<file path="src/rtl/vga_pkg.sv">
// vga_pkg: 800x600@60 raster constants and types shared by the
// timing generator and the receive-side timing recovery.
package vga_pkg;

  localparam int H_TOTAL      = 1056;
  localparam int H_SYNC       = 128;
  localparam int H_DISP_START = 216;
  localparam int H_DISP_END   = 1015;
  localparam int V_TOTAL      = 628;
  localparam int V_SYNC       = 4;
  localparam int V_DISP_START = 27;
  localparam int V_DISP_END   = 626;

  typedef enum logic [1:0] {
    SEARCH,
    TRACK,
    LOCKED
  } rec_state_t;

  typedef enum logic [1:0] {
    ERR_NONE  = 2'd0,
    ERR_LINE  = 2'd1,
    ERR_HSYNC = 2'd2,
    ERR_FRAME = 2'd3
  } err_code_t;

  function automatic logic in_win(int v, int lo, int hi);
    return (v >= lo) && (v <= hi);
  endfunction

endpackage

</file>
<file path="src/rtl/sync_edge_det.sv">
// sync_edge_det: one-stage register on a sync line with
// combinational falling/rising edge pulses.
module sync_edge_det #(
  parameter logic INIT = 1'b0
) (
  input  logic clk,
  input  logic rst,
  input  logic din,
  output logic fall,
  output logic rise
);

  logic d_q;

  always_ff @(posedge clk or posedge rst) begin
    if (rst) d_q <= INIT;
    else     d_q <= din;
  end

  assign fall = d_q & ~din;
  assign rise = ~d_q & din;

endmodule

</file>
<file path="src/rtl/vga_timing_recover.sv">
// vga_timing_recover: rebuilds col/row/blank from incoming HS/VS
// and verifies every line and frame against the raster timing.
module vga_timing_recover
  import vga_pkg::*;
#(
  parameter int WIDTH       = 11,
  parameter int LOCK_FRAMES = 2,
  parameter int H_TOT       = H_TOTAL,
  parameter int H_SW        = H_SYNC,
  parameter int H_DS        = H_DISP_START,
  parameter int H_DE        = H_DISP_END,
  parameter int V_TOT       = V_TOTAL,
  parameter int V_SW        = V_SYNC,
  parameter int V_DS        = V_DISP_START,
  parameter int V_DE        = V_DISP_END
) (
  input  logic       clock_40MHz,
  input  logic       reset,
  input  logic       HS,
  input  logic       VS,
  output logic [9:0] col,
  output logic [9:0] row,
  output logic       blank,
  output logic       frame_start,
  output logic       locked,
  output logic       timing_err,
  output logic [1:0] err_code
);

  localparam logic [WIDTH-1:0] H_END   = WIDTH'(H_TOT);
  localparam logic [WIDTH-1:0] H_SWEND = WIDTH'(H_SW);
  localparam logic [WIDTH-1:0] H_MAX   = '1;
  localparam logic [WIDTH-1:0] H_OFS   = WIDTH'(H_DS);
  localparam logic [9:0]       V_LAST  = 10'(V_TOT - 1);
  localparam logic [9:0]       V_SWL   = 10'(V_SW - 1);
  localparam logic [9:0]       V_MAX   = '1;
  localparam logic [9:0]       V_OFS   = 10'(V_DS);
  localparam logic [3:0]       GF_LOCK = 4'(LOCK_FRAMES);

  logic h_fall, h_rise, v_fall, v_rise;

  sync_edge_det u_hs (
    .clk  (clock_40MHz),
    .rst  (reset),
    .din  (HS),
    .fall (h_fall),
    .rise (h_rise)
  );

  sync_edge_det u_vs (
    .clk  (clock_40MHz),
    .rst  (reset),
    .din  (VS),
    .fall (v_fall),
    .rise (v_rise)
  );

  logic [WIDTH-1:0] h_cnt;
  logic [9:0]       v_cnt;
  logic [3:0]       good_frames, gf_nxt;
  rec_state_t       state, state_nxt;
  err_code_t        err_sel;
  logic             chk_on, err, good_vf;
  logic             e_line, e_hsw, e_frm;
  logic             disp;

  // h_fall marks column 0, so loading 1 aligns h_cnt with the source
  always_ff @(posedge clock_40MHz or posedge reset) begin
    if (reset) begin
      h_cnt <= '0;
      v_cnt <= '0;
    end else begin
      if (h_fall)
        h_cnt <= WIDTH'(1);
      else if (h_cnt != H_MAX)
        h_cnt <= h_cnt + WIDTH'(1);
      if (h_fall) begin
        if (v_fall)
          v_cnt <= '0;
        else if (v_cnt != V_MAX)
          v_cnt <= v_cnt + 10'd1;
      end
    end
  end

  assign chk_on = (state != SEARCH);

  always_comb begin
    e_line = 1'b0;
    e_hsw  = 1'b0;
    e_frm  = 1'b0;
    if (chk_on) begin
      e_line = h_fall ? (h_cnt != H_END)
                      : (h_cnt == H_END);
      e_hsw  = h_rise & (h_cnt != H_SWEND);
      e_frm  = (v_fall & (~h_fall | (v_cnt != V_LAST)))
             | (v_rise & ~(h_fall & (v_cnt == V_SWL)))
             | (h_fall & ~v_fall & (v_cnt == V_LAST));
    end
  end

  assign err     = e_line | e_hsw | e_frm;
  assign good_vf = chk_on & v_fall & ~err;

  always_comb begin
    err_sel = ERR_NONE;
    if (e_line)     err_sel = ERR_LINE;
    else if (e_hsw) err_sel = ERR_HSYNC;
    else if (e_frm) err_sel = ERR_FRAME;
  end

  always_comb begin
    state_nxt = state;
    gf_nxt    = good_frames;
    unique case (state)
      SEARCH: begin
        if (h_fall & v_fall) begin
          state_nxt = TRACK;
          gf_nxt    = '0;
        end
      end
      TRACK: begin
        if (err) begin
          state_nxt = SEARCH;
          gf_nxt    = '0;
        end else if (v_fall) begin
          gf_nxt = good_frames + 4'd1;
          if (gf_nxt == GF_LOCK)
            state_nxt = LOCKED;
        end
      end
      LOCKED: begin
        if (err) begin
          state_nxt = SEARCH;
          gf_nxt    = '0;
        end
      end
      default: begin
        state_nxt = SEARCH;
        gf_nxt    = '0;
      end
    endcase
  end

  assign disp = chk_on
              & in_win(int'(h_cnt), H_DS, H_DE)
              & in_win(int'(v_cnt), V_DS, V_DE);

  always_ff @(posedge clock_40MHz or posedge reset) begin
    if (reset) begin
      state       <= SEARCH;
      good_frames <= '0;
      col         <= '0;
      row         <= '0;
      blank       <= 1'b1;
      frame_start <= 1'b0;
      locked      <= 1'b0;
      timing_err  <= 1'b0;
      err_code    <= ERR_NONE;
    end else begin
      state       <= state_nxt;
      good_frames <= gf_nxt;
      blank       <= ~disp;
      col         <= disp ? 10'(h_cnt - H_OFS) : 10'd0;
      row         <= disp ? (v_cnt - V_OFS) : 10'd0;
      frame_start <= good_vf;
      locked      <= (state_nxt == LOCKED);
      timing_err  <= err;
      if (err)
        err_code <= err_sel;
    end
  end

endmodule

</file>
<file path="config.mk">
export PLATFORM = asap7
export DESIGN_NAME = vga_timing_recover
export DESIGN_NICKNAME = d
export VERILOG_FILES = /design/src/rtl/vga_pkg.sv /design/src/rtl/sync_edge_det.sv /design/src/rtl/vga_timing_recover.sv
export SDC_FILE = /design/constraint.sdc
export NUM_CORES = 1
export LEC_CHECK = 0
export BUFFER_PORTS_ARGS = -buffer_cell BUFx2_ASAP7_75t_R
export CAP_MARGIN = 20
export CORE_UTILIZATION = 30
export CORNER = BC
export DETAILED_ROUTE_END_ITERATION = 12
export GPL_ROUTABILITY_DRIVEN = 0
export HOLD_SLACK_MARGIN = 8.0
export PLACE_DENSITY = 0.51
export SLEW_MARGIN = 15
export SYNTH_ARGS = -nofsm -noshare
export SYNTH_HDL_FRONTEND = slang
export SYNTH_HIERARCHICAL = 1
export SYNTH_MINIMUM_KEEP_SIZE = 0
export SYNTH_SLANG_ARGS = --single-unit
</file>
<file path="constraint.sdc">
# times in ps, capacitances in fF
create_clock -name clock_40MHz -period 685 [get_ports clock_40MHz]
set_input_delay 205.5 -clock clock_40MHz [delete_from_list [all_inputs] [get_ports clock_40MHz]]
set_output_delay 205.5 -clock clock_40MHz [all_outputs]
set_load 2 [all_outputs]
</file>
# Word level (Yosys, flattened, before mapping)
# Index checks and enable logic that the tools add are counted.
# totals
output_inout_bits,26
register_bits,55
input_bits,4
# op_classes
order_cmp,4
add_sub_neg,5
n_eq_ne,15
bitwise_logic,29
reduce_logical,8
mux,24
# op_table
cell,count
10-bit two-way mux,4
11-bit two-way mux,2
11-bit != test (second input constant),2
10-bit != test (second input constant),2
2-bit two-way mux,8
4-bit two-way mux,4
1-bit AND,15
4-bit case mux with 3 select lines,1
11-bit by 1-bit adder with 11-bit output (second input constant),1
11-bit == test (second input constant),1
11-bit by 8-bit greater-or-equal comparator with 1-bit output (second input constant),1
11-bit by 10-bit less-or-equal comparator with 1-bit output (second input constant),1
11-bit by 8-bit != test with 1-bit output (second input constant),1
10-bit by 1-bit adder with 10-bit output (second input constant),1
10-bit == test (second input constant),1
10-bit by 2-bit == test with 1-bit output (second input constant),1
10-bit by 5-bit greater-or-equal comparator with 1-bit output (second input constant),1
10-bit less-or-equal comparator (second input constant),1
10-bit by 5-bit subtractor with 10-bit output (second input constant),1
10-bit by 8-bit subtractor with 10-bit output (second input constant),1
1-bit NOT,9
2-bit case mux with 3 select lines,1
2-bit nonzero test,3
1-bit bitwise OR,5
11 further kinds,17

# Longest topological paths before layout
# Gate-level depths: netlist (run 1).
# depth
depth_word,12
ltp_mapped,8
depth_no_buf,7

# By module
# The synthesis (run 1) kept the hierarchy.
# modules_own_cells
module,cells_per_inst,seq_area_each_um2,area_each_um2,n_inst
vga_timing_recover,299,19.712,41.918,1
sync_edge_det,5,0.379,0.700,2

# Least setup slack after synthesis (run 1)
# No wires, ideal clock.
# synth_timing
path_type,input -> register
start,in HS
end,reg locked
setup_time_ps,14.8
t_arrival_ps,364.4
slack_ps,305.7
stages,7
path_cell_list,NOR2x1 > INVx2 > OR5x1 > NAND3x1 > AND4x2 > AND3x1 > AO32x2
# synth_between
elab_chain_len,12
elab_cells_between_ends,26
classes_between,eq/ne: 1; mux: 8; bitwise: 17
# synth_rtl
element,line,rtl
start: declaration,vga_timing_recover.sv:19,"input logic HS,"
1-bit NOT,sync_edge_det.sv:20,assign fall = d_q & ~din;
1-bit AND,sync_edge_det.sv:20,
1-bit NOT / 1-bit AND (equally long branches),"vga_timing_recover.sv:96, vga_timing_recover.sv:97",
1-bit bitwise OR / 1-bit NOT (equally long branches),"vga_timing_recover.sv:96, vga_timing_recover.sv:97",
"1-bit AND, on equally long branches","vga_timing_recover.sv:96, vga_timing_recover.sv:97",
1-bit bitwise OR,vga_timing_recover.sv:97,| (v_rise & ~(h_fall & (v_cnt == V_SWL)))
1-bit bitwise OR,vga_timing_recover.sv:98,| (h_fall & ~v_fall & (v_cnt == V_LAST));
1-bit two-way mux,vga_timing_recover.sv:92,if (chk_on) begin
1-bit bitwise OR,vga_timing_recover.sv:102,assign err = e_line | e_hsw | e_frm;
"2-bit two-way mux, on equally long branches","vga_timing_recover.sv:133, vga_timing_recover.sv:123",
2-bit case mux with 3 select lines *,vga_timing_recover.sv:115,unique case (state)
via state_nxt[1],vga_timing_recover.sv:61,"rec_state_t state, state_nxt;"
2-bit == test *,vga_timing_recover.sv:167,locked <= (state_nxt == LOCKED);
end signal: assignment,vga_timing_recover.sv:167,
end: declaration,vga_timing_recover.sv:25,"output logic locked,"
# Mark *: on every way through the listed nets, which the timed path passes. The rest lies on a longest branch.
# A chain may end at the register's enable or synchronous reset.

# Worst setup path in the final report (run 1)
# layout_timing
start,in HS
end,reg state[0]
# layout_between
elab_chain_len,11
elab_cells_between_ends,25
classes_between,mux: 8; bitwise: 17
# layout_rtl
element,line,rtl
1-bit NOT *,sync_edge_det.sv:20,
1-bit AND *,sync_edge_det.sv:20,
via h_fall,vga_timing_recover.sv:40,"logic h_fall, h_rise, v_fall, v_rise;"
1-bit NOT / 1-bit AND (equally long branches),"vga_timing_recover.sv:96, vga_timing_recover.sv:97",
1-bit bitwise OR / 1-bit NOT (equally long branches),"vga_timing_recover.sv:96, vga_timing_recover.sv:97",
"1-bit AND, on equally long branches","vga_timing_recover.sv:96, vga_timing_recover.sv:97",
1-bit bitwise OR,vga_timing_recover.sv:97,
1-bit bitwise OR,vga_timing_recover.sv:98,
1-bit two-way mux,vga_timing_recover.sv:92,
1-bit bitwise OR,vga_timing_recover.sv:102,
"2-bit two-way mux, on equally long branches","vga_timing_recover.sv:133, vga_timing_recover.sv:123",
2-bit case mux with 3 select lines *,vga_timing_recover.sv:115,
via state_nxt[0],vga_timing_recover.sv:61,
end signal: assignment,vga_timing_recover.sv:161,state <= state_nxt;
end: declaration,vga_timing_recover.sv:61,
# Marked as above.

==> flow_metrics.env, run 1 <==
export IMPL_cts_buffers=5
export IMPL_ys_seq_area_share_pct=47.3
export IMPL_firstDrtPassIters=3
export IMPL_cts_reportedPaths_clkPinSlew_ps=22
export IMPL_first_global_vias=2618
export IMPL_wl_m3_um=339
export IMPL_vias_per_cell=5.86
export IMPL_initial_utilization_pct=30.4
export IMPL_cts_repair_resized=0
export IMPL_netlist_area_leader_share_pct=47.3
export IMPL_min_path_type="register to register"
export IMPL_rows=44
export IMPL_pre_cts_slack_ps=237
export IMPL_slew_headroom_pct=34.2
export IMPL_die_area_um2=196
export IMPL_pin_count=30
export IMPL_worst_slew_pin_slew_ps=210
export IMPL_hold_violations=0
export IMPL_grt_max_degree=33
export IMPL_ys_warn_count=34
export IMPL_port_buffers=29
export IMPL_synth_common_cells="DFFASRHQNx1 (54), INVx1 (54), AND2x2 (26)"
export IMPL_end_kind="register"
export IMPL_wirelength_um=724
export IMPL_cts_tree="built"
export IMPL_cts_hold_buffers_added=0
export IMPL_drc=0
export IMPL_power_density_nw_per_um2=6300
export IMPL_wire_per_inst_um=1.55
export IMPL_cts_root_buf="BUFx4"
export IMPL_max_clock_freq_mhz=2480
export IMPL_irDropWorstVdd_mv=1.24
export IMPL_grt_overflow_total=0
export IMPL_setup_tns_ps=0
export IMPL_m4_length_um=55
export IMPL_cts_num_sinks=54
export IMPL_dp_hpwl_um=532
export IMPL_grt_pass1_wl_um=1230
export IMPL_slew_viol_final=0
export IMPL_status="completed"
export IMPL_clockBufferDepth=2
export IMPL_htree_num_levels=2
export IMPL_drive_above_1_share_pct=28.8
export IMPL_antenna_left=0
export IMPL_num_vias=2735
export IMPL_period_needed_ps=403
export IMPL_fill_cells=702
export IMPL_worstSkewPairLatency_ps=45
export IMPL_fin_worst_skew_ps=2.97
export IMPL_netlist_area_um2=43.3
export IMPL_die_height_um=14.0
export IMPL_chipWidth_um=14.0
export IMPL_synth_largest_area_cell="DFFASRHQNx1"
export IMPL_worst_slack_ps=282
export IMPL_synthArstFlopShare_pct=100
export IMPL_m2Wirelength_um=320
export IMPL_maxCapViolations=0
export IMPL_first_iter_violations=72
export IMPL_synth_area_leaders="DFFASRHQNx1 (47%), INVx1 (5.5%), AND2x2 (5.3%), AO21x1 (3.6%), NOR2x1 (3.2%)"
export IMPL_ys_flop_type="DFFASRHQNx1"
export IMPL_setup_violations=0
export IMPL_fin_crit_sh_pct=58.8
export IMPL_required_ps=716
export IMPL_path_class="input pin to register"
export IMPL_cp_max_fo=14
export IMPL_power_leakage_nw=23.4
export IMPL_postCtsSetupBuffers=0
export IMPL_cp_start_kind="input pin"
export IMPL_fin_nets=382
export IMPL_synth_cells=309
export IMPL_core_region_area_um2=142
export IMPL_antennaDiodeCount=0
export IMPL_areaGrowthSynthToFinish_pct=14.5
export IMPL_rsz0062_at_grt="no"
export IMPL_synth_seq_cells=54
export IMPL_worstPathArrival_ps=434
export IMPL_hold_ws_ps=39.7
export IMPL_synth_distinct_cells=37
export IMPL_grt_total_usage_pct=4.78
export IMPL_avgSynthCellArea_um2=0.140
state kept, by name, summed over array words and instances, names as in the netlist:
signal and count:
frame_start 1, blank 1, u_hs/d_q 1, u_vs/d_q 1, col 10, row 10, h_cnt 11, good_frames 4
state 1, err_code 2, timing_err 1, v_cnt 10, locked 1
cells in the final DEF (no fill, tap or decap), drive strengths merged, types with 2 or more instances in the layout:
cell type	count
OR5	4
AND4	9
AOI21	4
TIEHI	54
OA21	11
AO21	18
XOR2	8
BUF	36
OA211	4
NAND2	8
AO32	8
OAI21	8
NOR2	17
OR2	5
OR3	12
AND2	29
DFFASRHQN	54
OR4	5
INV	57
XNOR2	8
AND3	12
AND5	2
per-layer routing:
metal | GRT usage (%) | part of all wire [%] | up-vias
M7 | 0 | 0 | -
M3 | 9.19 | 47 | 102
M6 | 0 | 0 | 0
M2 | 11.4 | 44 | 1534
M4 | 1.67 | 7.6 | 14
M1 | - | - | 1085
M5 | 1.04 | 1.4 | 0
path summary, 6_finish.rpt:
check / from / to / slack [ps] / cells past startpoint
worst min register to register: err_code[1]$_DFFE_PP0P_ / err_code[1]$_DFFE_PP0P_ / 40 / 1
worst min-delay path: err_code[1]$_DFFE_PP0P_ / err_code[1]$_DFFE_PP0P_ / 40 / 1
min in group asynchronous: reset / u_vs/d_q$_DFF_PP0_ / 156 / 2
worst max register to register: u_hs/d_q$_DFF_PP0_ / state[0]$_DFF_PP0_ / 405 / 7
worst max-delay path: HS / state[0]$_DFF_PP0_ / 282 / 8
max in group asynchronous: reset / col[8]$_DFF_PP0_ / 381 / 3
cells by family (layout without fill, tap and decap cells):
kind of cell / Yosys count / in the layout / synth area share (%)
compound gates: 57 / 57 / 14.2
xor+xnor: 16 / 16 / 5.96
buf+inv: 74 / 93 / 9.29
flops: 54 / 54 / 47.3
other cells: 3 / 54 / 0.303
simple gates: 105 / 105 / 23.0
final cells by class:
type / instances / area, µm² / share of cell area, %
timing repair buffer: 30 / 2.20 / 4.44
clock buffer: 6 / 0.685 / 1.38
multi-input combinational: 178 / 18.7 / 37.7
inverter: 55 / 2.42 / 4.88
clock inverter: 2 / 0.190 / 0.382
tap: 88 / 2.57 / 5.17
sequential: 54 / 20.5 / 41.3
tie: 54 / 2.36 / 4.76
report_power, final:
group / internal [W] / leakage (nW) / switching [W] / total [W]
sequential: 0.000102 / 5.65 / 0.0000299 / 0.000132
clock: 0.0000264 / 0.680 / 0.0000394 / 0.0000658
combinational: 0.0000615 / 17.1 / 0.0000527 / 0.000114
through the flow:
stage	util [%]	total power [W]	std cells	area, µm²
after floorplan	-	0.000240	360	45.5
after global placement	34.2	0.000249	459	48.7
after detailed placement	34.2	0.000249	459	48.7
after CTS	34.8	0.000315	467	49.6
after global routing	34.8	0.000326	467	49.6
final	34.8	0.000312	467	49.6
worst max-delay path, cell delays in order:
cell	delay (ps)
BUFx2	14
NOR2x1	41
INVx2	28
OR5x1	43
NAND3x1	18
AND4x2	36
AND3x1	22
AO32x2	21
(Power assumes the default switching activity.)
==> inputs of run 2 (changes only) <==
- PLACE_DENSITY: 0.51 -> 0.53
- clock period: 685 -> 357 ps (I/O delays scaled with it)
==> flow_metrics.env, run 2 (synthesis gave the netlist of run 1 again) <==
export IMPL_status="completed"
export IMPL_core_region_area_um2=142
export IMPL_cts_root_buf="BUFx4"
export IMPL_cts_reportedPaths_clkPinSlew_ps=23
export IMPL_hold_violations=0
export IMPL_seqPwrFrac_pct=43.6
export IMPL_cp_start_kind="register"
export IMPL_clockBufferDepth=2
export IMPL_multiInputGateArea_um2=18.7
export IMPL_htree_num_levels=2
export IMPL_reg2reg_from="v_cnt[6]$_DFFE_PP0P_"
export IMPL_power_leakage_nw=23.5
export IMPL_power_density_nw_per_um2=11700
export IMPL_irDropWorstVdd_mv=2.16
export IMPL_worst_slew_pin_slew_ps=83.2
export IMPL_cts_repair_resized=0
export IMPL_antennaDiodeCount=0
export IMPL_path_class="register to register"
export IMPL_period_needed_ps=263
export IMPL_antenna_left=0
export IMPL_min_path_type="register to register"
export IMPL_max_clock_freq_mhz=3800
export IMPL_vias_per_cell=5.75
export IMPL_cts_buffers=5
export IMPL_crit_start="v_cnt[6]$_DFFE_PP0P_"
export IMPL_grt_total_usage_pct=4.56
export IMPL_regArea_um2=20.5
export IMPL_dp_hpwl_um=529
export IMPL_fin_nets=385
export IMPL_rsz0062_at_grt="no"
export IMPL_first_global_vias=2515
export IMPL_initial_utilization_pct=30.4
export IMPL_fin_crit_sh_pct=73.8
export IMPL_grt_max_degree=22
export IMPL_drc=0
export IMPL_worstHoldStart="err_code[1]$_DFFE_PP0P_"
export IMPL_rows=44
export IMPL_die_height_um=14.0
export IMPL_final_cell_mix="INVx1 (54), DFFASRHQNx1 (54), TIEHIx1 (54)"
export IMPL_grt_overflow_total=0
export IMPL_num_vias=2695
export IMPL_cts_num_sinks=54
export IMPL_firstDrtPassIters=4
export IMPL_required_ps=389
export IMPL_slew_viol_final=0
export IMPL_pre_cts_slack_ps=51.3
export IMPL_wire_per_inst_um=1.49
export IMPL_finalPower_w=0.000583
export IMPL_cp_max_fo=11
export IMPL_switching_share_pct=39.5
export IMPL_pin_count=30
export IMPL_power_frac_comb_pct=37.5
export IMPL_postCtsSetupBuffers=0
export IMPL_areaGrowthSynthToFinish_pct=14.6
export IMPL_wirelength_um=700
export IMPL_slew_headroom_pct=74.0
export IMPL_cts_hold_buffers_added=0
export IMPL_fin_worst_skew_ps=3.16
export IMPL_maxCapViolations=0
export IMPL_port_buffers=29
export IMPL_cts_tree="built"
export IMPL_worstPathArrival_ps=295
export IMPL_drive_above_1_share_pct=29.1
export IMPL_setup_tns_ps=0
export IMPL_worst_slack_ps=93.6
export IMPL_setup_violations=0
export IMPL_fill_cells=689
export IMPL_max_flop_register="h_cnt"
export IMPL_grt_pass1_wl_um=1180
export IMPL_first_iter_violations=84
export IMPL_worstSkewPairLatency_ps=45
export IMPL_switching_power_w=0.000230
export IMPL_clkPwrFrac_pct=18.9
export IMPL_chipWidth_um=14.0
export IMPL_die_area_um2=196
export IMPL_p_int_w=0.000353
export IMPL_end_kind="register"
export IMPL_largest_register_ffs=11
-- run 2: final timing paths --
kind                                                 to  cells after the start  slack [ps]
worst min register to register  err_code[1]$_DFFE_PP0P_                      1          40
worst max register to register       state[0]$_DFF_PP0_                      6          94
max in group asynchronous          h_cnt[8]$_DFFE_PP0P_                      3         216
worst max-delay path                 state[0]$_DFF_PP0_                      6          94
worst min-delay path            err_code[1]$_DFFE_PP0P_                      1          40
min in group asynchronous            u_vs/d_q$_DFF_PP0_                      2          58
-- run 2: critical path: stages, from the launching register on --
cell,delay [ps]
DFFASRHQNx1,72
OR4x1,38
OR5x1,43
NAND3x1,17
AND4x2,35
AND3x1,22
AO32x2,21
-- run 2: layout make-up --
cell class	instances	share of cell area [%]
sequential	54	41.2
multi-input combinational	178	37.6
tap	88	5.17
timing repair buffer	33	4.96
inverter	55	4.87
tie	54	4.76
clock buffer	5	1.03
clock inverter	2	0.352
-- run 2: per-layer routing --
metal / global-route usage [%] / wire length [µm] / vias to the layer above
M1: - / - / 1092
M2: 10.6 / 291 / 1455
M3: 8.72 / 326 / 132
M4: 1.97 / 72 / 16
M5: 1.04 / 9 / 0
M6: 0 / 0 / 0
M7: 0 / 0 / -
-- run 2: power by group through the flow --
stage	Combinational [W]	Clock [W]	Sequential, W
2_1_floorplan	0.000237	0	0.000223
3_3_place_gp	0.000219	0	0.000260
3_5_place_dp	0.000219	0	0.000260
4_1_cts	0.000219	0.000115	0.000255
5_1_grt	0.000230	0.000121	0.000259
6_report	0.000218	0.000110	0.000254
-- run 2: stage by stage --
step | area, µm² | util, % | cells | hold WS (ps)
3_5_place_dp | 49.0 | 34.4 | 462 | 40.0
3_3_place_gp | 49.0 | 34.4 | 462 | 40.6
4_1_cts | 49.7 | 34.9 | 469 | 40.3
2_1_floorplan | 45.5 | - | 360 | 38.1
6_report | 49.7 | 34.9 | 469 | 40.3
5_1_grt | 49.7 | 34.9 | 469 | 42.0
==> inputs of run 3 (changes only) <==
- clock period: 357 -> 242 ps (I/O delays scaled with it)
==> flow_metrics.env, run 3 (synthesis gave the netlist of run 1 again) <==
export IMPL_max_clock_freq_mhz=4300
export IMPL_fill_cells=732
export IMPL_num_vias=2801
export IMPL_vias_per_cell=5.62
export IMPL_end_kind="register"
export IMPL_rows=44
export IMPL_min_path_type="input pin to async pin"
export IMPL_die_area_um2=196
export IMPL_wl_m3_um=357
export IMPL_worstSkewPairLatency_ps=44
export IMPL_power_frac_comb_pct=41.9
export IMPL_r2r_end="v_cnt[6]$_DFFE_PP0P_"
export IMPL_drc=0
export IMPL_antenna_left=0
export IMPL_grt_max_degree=20
export IMPL_drive_above_1_share_pct=34.4
export IMPL_cpPeakStageDelay_ps=62
export IMPL_areaGrowthSynthToFinish_pct=21.3
export IMPL_required_ps=275
export IMPL_p_int_w=0.000599
export IMPL_cts_repair_resized=0
export IMPL_hold_violations=0
export IMPL_switching_power_w=0.000347
export IMPL_dp_hpwl_um=585
export IMPL_final_cell_mix="INVx1 (54), DFFASRHQNx1 (54), TIEHIx1 (54)"
export IMPL_setup_violations=0
export IMPL_m4_length_um=49
export IMPL_cts_tree="built"
export IMPL_worst_slew_pin_slew_ps=102
export IMPL_status="completed"
export IMPL_routed_top_layer="M5"
export IMPL_fin_worst_skew_ps=2.78
export IMPL_antennaDiodeCount=0
export IMPL_critPathTopFamily="flip-flops"
export IMPL_maxCapViolations=0
export IMPL_grt_total_usage_pct=5.00
export IMPL_dpl_cell_area_um2=51.5
export IMPL_rsz0062_at_grt="no"
export IMPL_wire_per_inst_um=1.48
export IMPL_fin_crit_sh_pct=96.2
export IMPL_port_buffers=29
export IMPL_period_needed_ps=233
export IMPL_worstPathArrival_ps=266
export IMPL_final_area_um2=52.5
export IMPL_irDropWorstVdd_mv=3.45
export IMPL_cts_root_buf="BUFx4"
export IMPL_htree_num_levels=2
export IMPL_largest_register_ffs=11
export IMPL_switching_share_pct=36.7
export IMPL_seqPwrFrac_pct=36.6
export IMPL_pin_count=30
export IMPL_timing_critical_path_mode_cell="BUFx3"
export IMPL_power_density_nw_per_um2=18000
export IMPL_slew_viol_final=0
export IMPL_cp_start_kind="register"
export IMPL_grt_pass1_wl_um=1290
export IMPL_cts_num_sinks=54
export IMPL_initial_utilization_pct=30.4
export IMPL_wirelength_um=739
export IMPL_m2Wirelength_um=318
export IMPL_first_iter_violations=97
export IMPL_clockBufferDepth=2
export IMPL_slew_headroom_pct=68.1
export IMPL_finalPower_w=0.000947
export IMPL_fin_nets=413
export IMPL_power_leakage_nw=27.0
export IMPL_core_region_area_um2=142
export IMPL_cts_buffers=5
export IMPL_cp_num_buf_inv=3
export IMPL_path_class="register to register"
export IMPL_reg2regPathDepth=8
export IMPL_grt_overflow_total=0
export IMPL_cp_max_fo=8
export IMPL_firstDrtPassIters=3
export IMPL_r2r_slack_ps=9
export IMPL_first_global_vias=2746
export IMPL_slowest_stage="DFFASRHQNx1"
export IMPL_clkPwrFrac_pct=21.5
export IMPL_path_cells="BUFx3 -> OR4x1 -> NOR2x1 -> AO21x1 -> BUFx3 -> INVx1 -> AOI21x1 -> OA21x2"
export IMPL_cts_reportedPaths_clkPinSlew_ps=21
export IMPL_chipWidth_um=14.0
export IMPL_cts_hold_buffers_added=0
export IMPL_die_height_um=14.0
export IMPL_reg2reg_from="v_cnt[0]$_DFFE_PP0P_"
export IMPL_postCtsSetupBuffers=0
export IMPL_max_flop_register="h_cnt"
==> run 3: changes by cell type in the layout (fill, tap and decap cells not counted) <==
cell	previous run	this run
BUFx6f	0	1
BUFx8	0	1
BUFx2	29	30
BUFx12	0	1
BUFx3	4	31
NOR2x1	16	15
INVx5	1	0
NOR2x2	1	2
INVx3	1	0
==> run 3: power groups by stage <==
stage / clock (W) / combinational (W) / sequential, W
final: 0.000204 / 0.000397 / 0.000346
after global routing: 0.000218 / 0.000416 / 0.000351
after CTS: 0.000210 / 0.000397 / 0.000346
after detailed placement: 0 / 0.000395 / 0.000354
after global placement: 0 / 0.000395 / 0.000354
after floorplan: 0 / 0.000350 / 0.000329
==> run 3: area by class of cell <==
type,count,area [µm²],share of cell area (%)
inverter,55,2.42,4.61
clock buffer,8,0.991,1.89
tap,88,2.57,4.88
sequential,54,20.5,39.0
tie,54,2.36,4.50
timing repair buffer,61,4.97,9.46
multi-input combinational,178,18.7,35.7
==> run 3: metrics by stage <==
| step | worst slack [ps] | util, % | std cells | hold WS (ps) | setup TNS, ps |
|---|---|---|---|---|---|
| after floorplan | 1.93 | - | 360 | 38.1 | 0 |
| after global placement | -6.39 | 36.2 | 490 | 41.4 | -17.3 |
| after detailed placement | -9.56 | 36.2 | 490 | 39.9 | -31.8 |
| after CTS | 8.27 | 36.9 | 498 | 23.4 | 0 |
| after global routing | 1.11 | 36.9 | 498 | 22.5 | 0 |
| final | 9.18 | 36.9 | 498 | 24.9 | 0 |
==> run 3: how the worst max path moves through the flow <==
stage / from / to / slack (ps) / cells past startpoint
2_1_floorplan: HS / locked$_DFF_PP0_ / 2 / 7
3_3_place_gp: HS / locked$_DFF_PP0_ / -6 / 8
3_5_place_dp: HS / locked$_DFF_PP0_ / -10 / 8
4_1_cts: v_cnt[0]$_DFFE_PP0P_ / col[7]$_DFF_PP0_ / 8 / 6
5_1_grt: v_cnt[0]$_DFFE_PP0P_ / col[0]$_DFF_PP0_ / 1 / 6
6_report: v_cnt[0]$_DFFE_PP0P_ / v_cnt[6]$_DFFE_PP0P_ / 9 / 8
==> run 3: metal layers <==
layer,global-route usage (%),vias up
M7,0,-
M6,0,0
M5,1.21,0
M4,1.65,16
M3,9.74,108
M2,11.8,1530
M1,-,1147
==> run 3: worst register-to-register path, delay by kind of cell (launching register included) <==
family / cells / stage delay (ps)
flops: 1 / 62
buf+inv: 3 / 62
compound gates: 3 / 44
simple gates: 2 / 54
